--- src/rtl/lifo_pkg.sv ---
// Shared types and width helpers for the register-topped LIFO.
package lifo_pkg;

  typedef enum logic [1:0] {
    OP_NONE    = 2'd0,
    OP_PUSH    = 2'd1,
    OP_POP     = 2'd2,
    OP_REPLACE = 2'd3
  } stack_op_e;

  // Occupancy must be able to hold DEPTH itself.
  function automatic int cnt_width(input int depth);
    return $clog2(depth + 1);
  endfunction

endpackage

--- src/rtl/lifo_spill_mem.sv ---
// Spill storage below the TOS register: one synchronous write port, one asynchronous read port.
module lifo_spill_mem #(
  parameter int DEPTH      = 31,
  parameter int DATA_WIDTH = 32,
  localparam int AW        = (DEPTH > 1) ? $clog2(DEPTH) : 1
) (
  input  logic                  clk_i,
  input  logic                  we_i,
  input  logic [AW-1:0]         waddr_i,
  input  logic [DATA_WIDTH-1:0] wdata_i,
  input  logic [AW-1:0]         raddr_i,
  output logic [DATA_WIDTH-1:0] rdata_o
);

  logic [DATA_WIDTH-1:0] mem_q [DEPTH];

  // Contents are deliberately left unreset; occupancy tracks which entries are live.
  always_ff @(posedge clk_i) begin
    if (we_i) begin
      mem_q[waddr_i] <= wdata_i;
    end
  end

  assign rdata_o = mem_q[raddr_i];

endmodule

--- src/rtl/lifo_tos.sv ---
// LIFO with a registered top-of-stack, valid/ready on both sides, replace-top,
// occupancy flags, synchronous flush and a high-water-mark tracker.
module lifo_tos
  import lifo_pkg::*;
#(
  parameter int DEPTH           = 32,
  parameter int DATA_WIDTH      = 32,
  parameter int ALMOST_FULL_TH  = DEPTH - 4,
  parameter int ALMOST_EMPTY_TH = 4,
  localparam int CNT_W          = cnt_width(DEPTH)
) (
  input  logic                  clk_i,
  input  logic                  reset_ni,
  input  logic                  clear_i,
  input  logic                  hwm_clear_i,
  input  logic                  push_valid_i,
  output logic                  push_ready_o,
  input  logic [DATA_WIDTH-1:0] push_data_i,
  output logic                  pop_valid_o,
  input  logic                  pop_ready_i,
  output logic [DATA_WIDTH-1:0] pop_data_o,
  output logic [CNT_W-1:0]      count_o,
  output logic                  empty_o,
  output logic                  full_o,
  output logic                  almost_full_o,
  output logic                  almost_empty_o,
  output logic [CNT_W-1:0]      high_water_o
);

  localparam int MEM_D  = DEPTH - 1;
  localparam int MEM_AW = (MEM_D > 1) ? $clog2(MEM_D) : 1;

  localparam logic [CNT_W-1:0] DEPTH_C = CNT_W'(DEPTH);
  localparam logic [CNT_W-1:0] AF_C    = CNT_W'(ALMOST_FULL_TH);
  localparam logic [CNT_W-1:0] AE_C    = CNT_W'(ALMOST_EMPTY_TH);
  localparam logic [CNT_W-1:0] ONE_C   = CNT_W'(1);
  localparam logic [CNT_W-1:0] TWO_C   = CNT_W'(2);

  logic [CNT_W-1:0]      count_q, count_d;
  logic [CNT_W-1:0]      hwm_q, hwm_d;
  logic [DATA_WIDTH-1:0] tos_q, tos_d;
  logic                  push_fire_s, pop_fire_s;
  stack_op_e             op_s;
  logic                  mem_we_s;
  logic [MEM_AW-1:0]     mem_waddr_s, mem_raddr_s;
  logic [DATA_WIDTH-1:0] mem_rdata_s;

  assign empty_o        = (count_q == {CNT_W{1'b0}});
  assign full_o         = (count_q == DEPTH_C);
  assign almost_full_o  = (count_q >= AF_C);
  assign almost_empty_o = (count_q <= AE_C);
  assign count_o        = count_q;
  assign high_water_o   = hwm_q;
  assign pop_data_o     = tos_q;

  // Readiness looks only at our own state and the flush, never at the far side's handshake.
  assign push_ready_o = ~full_o & ~clear_i;
  assign pop_valid_o  = ~empty_o & ~clear_i;
  assign push_fire_s  = push_valid_i & push_ready_o;
  assign pop_fire_s   = pop_valid_o & pop_ready_i;

  // The element under TOS lives at count-1 when spilling and is read back from count-2.
  assign mem_waddr_s = MEM_AW'(count_q - ONE_C);
  assign mem_raddr_s = MEM_AW'(count_q - TWO_C);

  // Decode the two handshakes into one stack operation.
  always_comb begin
    op_s = OP_NONE;
    case ({push_fire_s, pop_fire_s})
      2'b10:   op_s = OP_PUSH;
      2'b01:   op_s = OP_POP;
      2'b11:   op_s = OP_REPLACE;
      default: op_s = OP_NONE;
    endcase
  end

  // Next-state for count, TOS and the spill write strobe; flush overrides everything.
  always_comb begin
    count_d  = count_q;
    tos_d    = tos_q;
    mem_we_s = 1'b0;
    if (clear_i) begin
      count_d = {CNT_W{1'b0}};
      tos_d   = {DATA_WIDTH{1'b0}};
    end else begin
      case (op_s)
        OP_PUSH: begin
          mem_we_s = (count_q != {CNT_W{1'b0}});
          tos_d    = push_data_i;
          count_d  = count_q + ONE_C;
        end
        OP_POP: begin
          tos_d   = (count_q > ONE_C) ? mem_rdata_s : {DATA_WIDTH{1'b0}};
          count_d = count_q - ONE_C;
        end
        OP_REPLACE: begin
          tos_d = push_data_i;
        end
        default: begin
          tos_d = tos_q;
        end
      endcase
    end
  end

  // Clearing the high-water mark restarts it from the occupancy being entered, not zero.
  always_comb begin
    if (hwm_clear_i) begin
      hwm_d = count_d;
    end else if (count_d > hwm_q) begin
      hwm_d = count_d;
    end else begin
      hwm_d = hwm_q;
    end
  end

  // State registers.
  always_ff @(posedge clk_i or negedge reset_ni) begin
    if (!reset_ni) begin
      count_q <= {CNT_W{1'b0}};
      tos_q   <= {DATA_WIDTH{1'b0}};
      hwm_q   <= {CNT_W{1'b0}};
    end else begin
      count_q <= count_d;
      tos_q   <= tos_d;
      hwm_q   <= hwm_d;
    end
  end

  lifo_spill_mem #(
    .DEPTH      (MEM_D),
    .DATA_WIDTH (DATA_WIDTH)
  ) u_spill (
    .clk_i   (clk_i),
    .we_i    (mem_we_s),
    .waddr_i (mem_waddr_s),
    .wdata_i (tos_q),
    .raddr_i (mem_raddr_s),
    .rdata_o (mem_rdata_s)
  );

endmodule

--- config.mk ---
export PLATFORM = asap7
export DESIGN_NAME = lifo_tos
export DESIGN_NICKNAME = d
export VERILOG_FILES = /design/src/rtl/lifo_pkg.sv /design/src/rtl/lifo_spill_mem.sv /design/src/rtl/lifo_tos.sv
export SDC_FILE = /design/constraint.sdc
export NUM_CORES = 1
export LEC_CHECK = 0
export ABC_AREA = 1
export ABC_CLOCK_PERIOD_IN_PS = 430
export BUFFER_PORTS_ARGS = -buffer_cell BUFx2_ASAP7_75t_R
export CAP_MARGIN = 20
export CORE_UTILIZATION = 50
export CORNER = BC
export CTS_CLUSTER_SIZE = 40
export DETAILED_ROUTE_END_ITERATION = 10
export PLACE_DENSITY = 0.8
export RECOVER_POWER = 100
export SLEW_MARGIN = 30
export SYNTH_ARGS = -nofsm -noshare
export SYNTH_HDL_FRONTEND = slang
export SYNTH_SLANG_ARGS = --single-unit
--- constraint.sdc ---
# times in ps, capacitances in fF
create_clock -name clk_i -period 430 [get_ports clk_i]
set_input_delay 21.5 -clock clk_i [delete_from_list [all_inputs] [get_ports clk_i]]
set_output_delay 21.5 -clock clk_i [all_outputs]
set_load 2 [all_outputs]
==> results of run 1 <==
worst paths after layout:
| path | start | to | slack [ps] | depth (start not counted) |
|---|---|---|---|---|
| worst max-delay path | count_o[1] | pop_data_o[11] | 8 | 13 |
| worst min-delay path | push_data_i[12] | pop_data_o[12] | 6 | 7 |
| worst min register to register | u_spill.mem_q[29][22] | u_spill.mem_q[29][22] | 44 | 2 |
| min in group asynchronous | reset_ni | pop_data_o[17] | 18 | 7 |
| worst max register to register | count_o[1] | pop_data_o[11] | 8 | 13 |
| max in group asynchronous | reset_ni | pop_data_o[28] | 342 | 7 |
synthesized netlist by cell type:
cell type	number
NAND2x1	305
XOR2x2	6
OA22x2	93
AND2x4	1
OR3x1	3
BUFx4	1
DFFASRHQNx1	44
BUFx5	1
NAND2x2	29
BUFx6f	2
OAI22x1	53
AO22x1	81
OAI21x1	59
BUFx4f	5
TIEHIx1	1
OR4x1	36
AOI22x1	63
OA211x2	51
OR2x2	9
INVx3	1
AO21x1	903
BUFx2	431
AOI21x1	107
AND3x1	26
BUFx3	39
AO221x1	75
NOR2x2	4
OA21x2	413
AOI221x1	2
NOR3x1	1
AND2x2	35
NOR2x1	913
DFFHQNx1	992
AOI211x1	3
INVx1	505
OA221x2	8
NAND3x1	12
power by group through the flow:
stage / sequential (mW) / combinational, mW / clock [mW]
2_1_floorplan: 5.95 / 4.79 / 0
5_1_grt: 6.08 / 5.67 / 2.72
3_5_place_dp: 6.17 / 5.35 / 0
3_3_place_gp: 6.16 / 5.32 / 0
6_report: 6.04 / 5.50 / 2.64
4_1_cts: 6.04 / 5.43 / 2.63
registers in the layout, indices dropped and copies added, names as in the netlist:
name / flops
high_water_o: 6
u_spill.mem_q: 992
pop_data_o: 32
count_o: 6
metrics by stage:
stage,instances,setup slack [ps],power [mW]
final,5702,7.74,14.2
after global routing,5702,6.00,14.5
after global placement,5452,49.4,11.5
after detailed placement,5452,52.1,11.5
after floorplan,5356,120,10.7
after CTS,5701,25.5,14.1
what timing repair did:
action,4_1_cts,5_1_grt
endpoints found under the hold margin,88,0
hold buffers,155,0
endpoints found under the setup margin,0,0
cells by family (layout without fill, tap and decap cells):
| logic type | after synthesis | after routing | share of synthesized area [%] |
|---|---|---|---|
| XOR/XNOR | 6 | 6 | 0.139 |
| AO/OA/AOI/OAI | 1911 | 1911 | 29.2 |
| other | 1 | 44 | 0.00634 |
| AND/OR/NAND/NOR | 1374 | 1374 | 17.9 |
| flip-flops | 1036 | 1036 | 44.3 |
| buffers and inverters | 985 | 988 | 8.42 |
worst min-delay path, stage by stage:
cell,delay (ps)
BUFx2,11
BUFx2,13
BUFx2,14
AOI22x1,8
BUFx2,13
OAI21x1,6
BUFx2,13
metal layers:
metal,up-vias,GRT usage [%]
M7,-,0
M1,17500,-
M2,26400,31.3
M6,0,0
M3,3662,26.3
M4,266,3.09
M5,6,1.78
cell type report:
type | count | area, um2 | share of cell area (%)
clock buffer | 80 | 20.4 | 2.84
tap | 343 | 10.0 | 1.39
tie | 44 | 1.92 | 0.268
inverter | 506 | 22.3 | 3.10
clock inverter | 14 | 1.22 | 0.170
timing repair buffer | 388 | 31.7 | 4.40
sequential | 1036 | 306 | 42.5
multi-input combinational | 3291 | 326 | 45.3
==> results.json, run 1 <==
{
  "outcome": "completed",
  "areaGrowthSynthToFinish_pct": 4.25,
  "root_buffer": "BUFx8",
  "combinationalPowerShare_pct": 38.8,
  "timing.slew.headroom_pct": 26.0,
  "first_pass_grt_wire_length_mm": 24.7,
  "clk-insertion-delay-late_ps": 83,
  "antenna-diode-count": 0,
  "fin_util_pct": 52.4,
  "syn-mean-instance-area_um2": 0.130,
  "timing.max_cap.violations": 0,
  "track_usage_pct": 12.8,
  "drc": 0,
  "p_seq_share_pct": 42.6,
  "layout.cells.most_common": "DFFHQNx1",
  "mostFrequentLayoutCells": "DFFHQNx1, NOR2x1, AO21x1",
  "critical_path.top_delay_family": "buffers and inverters",
  "drive_above_1_share_pct": 21.2,
  "layout_worst_path_cycle_share_pct": 98.2,
  "vdd_drop_max_uv": 9520,
  "synthCells": 5313,
  "highest-signal-layer": "M6",
  "initialDrtViolationCount": 1181,
  "numCtsBuffers": 51,
  "n_fill_cell": 6544,
  "sw_frac_of_total_pct": 34.8,
  "tritoncts": "built",
  "timing.critical_path.slowest_cell_delay_ps": 60,
  "synth_top_area_share_pct": 41.9,
  "netlist_area_um2": 690,
  "crit_path_start_kind": "flop",
  "floorplan_core_area_mm2": 0.00137,
  "peak_clock_frequency_supported_by_timing_mhz": 2370,
  "report.final.hold_viol_count": 0,
  "final.setup.tns_ps": 0,
  "cellLeakagePower_nw": 441,
  "portBuffers": 87,
  "synth.yosys.seq_area_share_pct": 44.3,
  "fin_crit_ps": 422,
  "timing.critical_path.to_type": "flop",
  "ctsLongestPathBuffers": 3,
  "power_report.internal_total_mw": 9.25,
  "gp_congestion": 0.598,
  "post_cts_resize_count": 0,
  "start_util_pct": 50.3,
  "via_per_inst": 8.39,
  "netlist.top_cell.by_area": "DFFHQNx1",
  "cp_data_arrival_time_ps": 486,
  "synth_warnings": 1,
  "pin_count_of_the_biggest_net_entering_global_routing": 117,
  "post_synth_main_area_contributors": "DFFHQNx1, NOR2x1, AO21x1, OA21x2, BUFx2",
  "detail_route.first_pass.iterations": 4,
  "worst-endpoint-required_ps": 494,
  "finalSetupViolations": 0,
  "ios": 88,
  "power_density_mw_per_mm2": 19700,
  "number_of_global_route_vias_before_repair": 41300,
  "dieWidth_um": 39.1,
  "die_height_um": 39.1,
  "drtAntennaViolNets": 0,
  "path_cells": "BUFx6f, NOR2x2, INVx3, BUFx2, OA22x2, OA21x2, AOI21x1, AOI21x1, NAND2x1, AOI22x1, BUFx2, OAI21x1, BUFx2",
  "avg_wl_per_cell_um": 2.95,
  "crit_fanout": 46,
  "clock_tree.htree_level_count": 2,
  "m2Wirelength_mm": 5.91,
  "wl_m4_mm": 2.48,
  "tightest_slew_ps": 237,
  "grt-ovfl-total": 0,
  "critical_path_class": "flop to flop",
  "die_area_mm2": 0.00153,
  "wl_mm": 16.8,
  "hold_ws_ps": 6.20,
  "post-route-cell-area_um2": 719,
  "via_count": 47800,
  "power.clock.fraction_pct": 18.6,
  "route.m3.wl_mm": 8.14,
  "dp_hpwl_mm": 10.3,
  "post-cts-setup-buffer-count": 0,
  "yosys.cell_types.count": 37,
  "timing_max_transition_violations_final": 0,
  "place_area_um2": 690,
  "critPathSlowestCell": "BUFx2",
  "design.final.nets": 5356,
  "cts.sink_count": 1036,
  "switching_power_mw": 4.93,
  "critPathBufInv": 5,
  "cp_common_cell": "BUFx2",
  "synth_seq_cells": 1036,
  "fp-row-count": 137,
  "fin_skew_ps": 9.54,
  "clkSlewWorstSetupHoldPaths_ps": 17,
  "holdCritPathClass": "input port to flop",
  "grt_setup_unrepaired": "false"
}
Note: power is estimated with default switching activity, not from simulation.
==> inputs of run 2 (changes only) <==
--- a/config.mk
+++ b/config.mk
@@ -8,7 +8,7 @@
 export ABC_AREA = 1
 export ABC_CLOCK_PERIOD_IN_PS = 430
 export BUFFER_PORTS_ARGS = -buffer_cell BUFx2_ASAP7_75t_R
-export CAP_MARGIN = 20
+export CAP_MARGIN = 10
 export CORE_UTILIZATION = 50
 export CORNER = BC
 export CTS_CLUSTER_SIZE = 40
==> constraint.sdc (replaced) <==
# times in ps, capacitances in fF
create_clock -name clk_i -period 430 [get_ports clk_i]
set_input_delay 64.5 -clock clk_i [delete_from_list [all_inputs] [get_ports clk_i]]
set_output_delay 64.5 -clock clk_i [all_outputs]
set_load 2 [all_outputs]
==> run 2 against run 1 <==
Effect of this change: routed wire length down 0.23%; critical endpoint is now pop_data_o[26]; via count decreased by 1.1%; largest power group unchanged; clock power increased by 2%; utilization down 0.52 points.
==> results.json, run 2 (same netlist as run 1, synthesis figures left out) <==
{
  "grt_setup_unrepaired": "false",
  "rr_worst_depth": 10,
  "via_per_inst": 8.46,
  "dieWidth_um": 39.1,
  "timing.slew.headroom_pct": 33.8,
  "ctsLongestPathBuffers": 3,
  "post_cts_resize_count": 0,
  "fin_util_pct": 51.9,
  "wl_m4_mm": 2.38,
  "drive_above_1_share_pct": 19.6,
  "cts.sink_count": 1036,
  "critical_path_class": "flop to flop",
  "worst-endpoint-required_ps": 493,
  "crit_fanout": 46,
  "track_usage_pct": 12.8,
  "die_area_mm2": 0.00153,
  "drtAntennaViolNets": 0,
  "crit_path_start_kind": "flop",
  "ios": 88,
  "rr_startpoint": "count_o[1]",
  "initialDrtViolationCount": 1251,
  "dp_hpwl_mm": 10.4,
  "root_buffer": "BUFx8",
  "first_pass_grt_wire_length_mm": 24.5,
  "power_density_mw_per_mm2": 19900,
  "tightest_slew_ps": 212,
  "tritoncts": "built",
  "gp_congestion": 0.588,
  "worst-r2r-setup-slack_ps": 19,
  "finalSetupViolations": 0,
  "antenna-diode-count": 0,
  "areaGrowthSynthToFinish_pct": 3.22,
  "timing.max_cap.violations": 0,
  "wl_mm": 16.8,
  "holdCritPathClass": "input port to flop",
  "crit_path_from": "count_o[1]",
  "outcome": "completed",
  "report.final.hold_viol_count": 0,
  "regMostFlops": "u_spill.mem_q",
  "fin_crit_ps": 411,
  "ctsHoldBuffers": 16,
  "largest_register_ffs": 992,
  "fp-row-count": 137,
  "vdd_drop_max_uv": 8150,
  "cellLeakagePower_nw": 438,
  "drc": 0,
  "grt-ovfl-total": 0,
  "post-route-cell-area_um2": 712,
  "floorplan_core_area_mm2": 0.00137,
  "numCtsBuffers": 51,
  "design.final.nets": 5246,
  "final.setup.tns_ps": 0,
  "portBuffers": 87,
  "avg_wl_per_cell_um": 3.00,
  "layout.cells.most_common": "DFFHQNx1",
  "timing_max_transition_violations_final": 0,
  "r2r-end": "pop_data_o[26]",
  "place_area_um2": 692,
  "die_height_um": 39.1,
  "mostFrequentLayoutCells": "DFFHQNx1, NOR2x1, AO21x1",
  "timing.critical_path.to_type": "flop",
  "via_count": 47300,
  "pin_count_of_the_biggest_net_entering_global_routing": 117,
  "peak_clock_frequency_supported_by_timing_mhz": 2430,
  "clock_tree.htree_level_count": 2,
  "layout_worst_path_cycle_share_pct": 95.6,
  "m2Wirelength_mm": 6.00,
  "cp_data_arrival_time_ps": 474,
  "post-cts-setup-buffer-count": 0,
  "fin_skew_ps": 11.7,
  "route.m3.wl_mm": 8.12,
  "start_util_pct": 50.3,
  "clk-insertion-delay-late_ps": 85,
  "number_of_global_route_vias_before_repair": 40700,
  "detail_route.first_pass.iterations": 4,
  "clkSlewWorstSetupHoldPaths_ps": 17,
  "setup.worst_path.end": "pop_data_o[26]"
}
run 2: changes by cell type in the layout (fill, tap and decap cells not counted), sizes merged:
cell     delta
CKINVDC     +1
INV         -3
BUF       -108
run 2: power breakdown:
group | internal, mW | leakage (nW) | switching, mW | total, mW
Clock | 1.37 | 21.3 | 1.30 | 2.68
Sequential | 5.31 | 150 | 0.704 | 6.01
Combinational | 2.57 | 267 | 2.92 | 5.49
Total | 9.26 | 438 | 4.92 | 14.2
run 2: worst min-delay path by stage:
stage | start | slack, ps | end | cells after the start
floorplan | u_spill.mem_q[29][24] | 43 | u_spill.mem_q[29][24] | 2
global placement | u_spill.mem_q[28][26] | 44 | u_spill.mem_q[28][26] | 2
detailed placement | u_spill.mem_q[29][29] | 44 | u_spill.mem_q[29][29] | 2
CTS | push_data_i[4] | 0.2 | pop_data_o[4] | 4
global route | push_data_i[29] | 2 | pop_data_o[29] | 4
finish | push_data_i[28] | 7 | pop_data_o[28] | 4
run 2: worst max-delay path, stage by stage (launching register included):
cell and delay (ps):
DFFASRHQNx1 52, BUFx6f 29, NOR2x2 43, INVx2 52
BUFx2 59, OA22x2 35, OA211x2 26, AO21x1 18
NAND3x1 15, AOI21x1 14, OAI21x1 10
run 2: metrics by stage:
| stage | hold slack [ps] | worst slack [ps] | power (mW) | instances |
|---|---|---|---|---|
| 2_1_floorplan | 43.1 | 120 | 10.7 | 5356 |
| 3_3_place_gp | 44.0 | 58.3 | 11.5 | 5481 |
| 3_5_place_dp | 44.0 | 52.4 | 11.5 | 5481 |
| 4_1_cts | 0.190 | 51.0 | 14.1 | 5591 |
| 5_1_grt | 2.11 | 16.5 | 14.5 | 5592 |
| 6_report | 6.66 | 19.1 | 14.2 | 5592 |
run 2: routing by layer:
metal  share of wire (%)  vias to the layer above  global-route usage (%)
M4                    14                      252                    2.94
M5                   1.7                        8                    1.53
M1                     -                    17300                       -
M7                     0                        -                       0
M3                    48                     3553                    26.2
M6                 0.054                        0                       0
M2                    36                    26200                    31.4
run 2: area by class of cell:
class / count / area, um2
flip-flops and latches: 1036 / 306
multi-input cells: 3291 / 326
clock buffers: 82 / 20.8
fillers: 6532 / 660
inverters: 506 / 22.3
tie cells: 44 / 1.92
well taps: 343 / 10.0
clock inverters: 12 / 1.36
repair buffers: 278 / 24.1
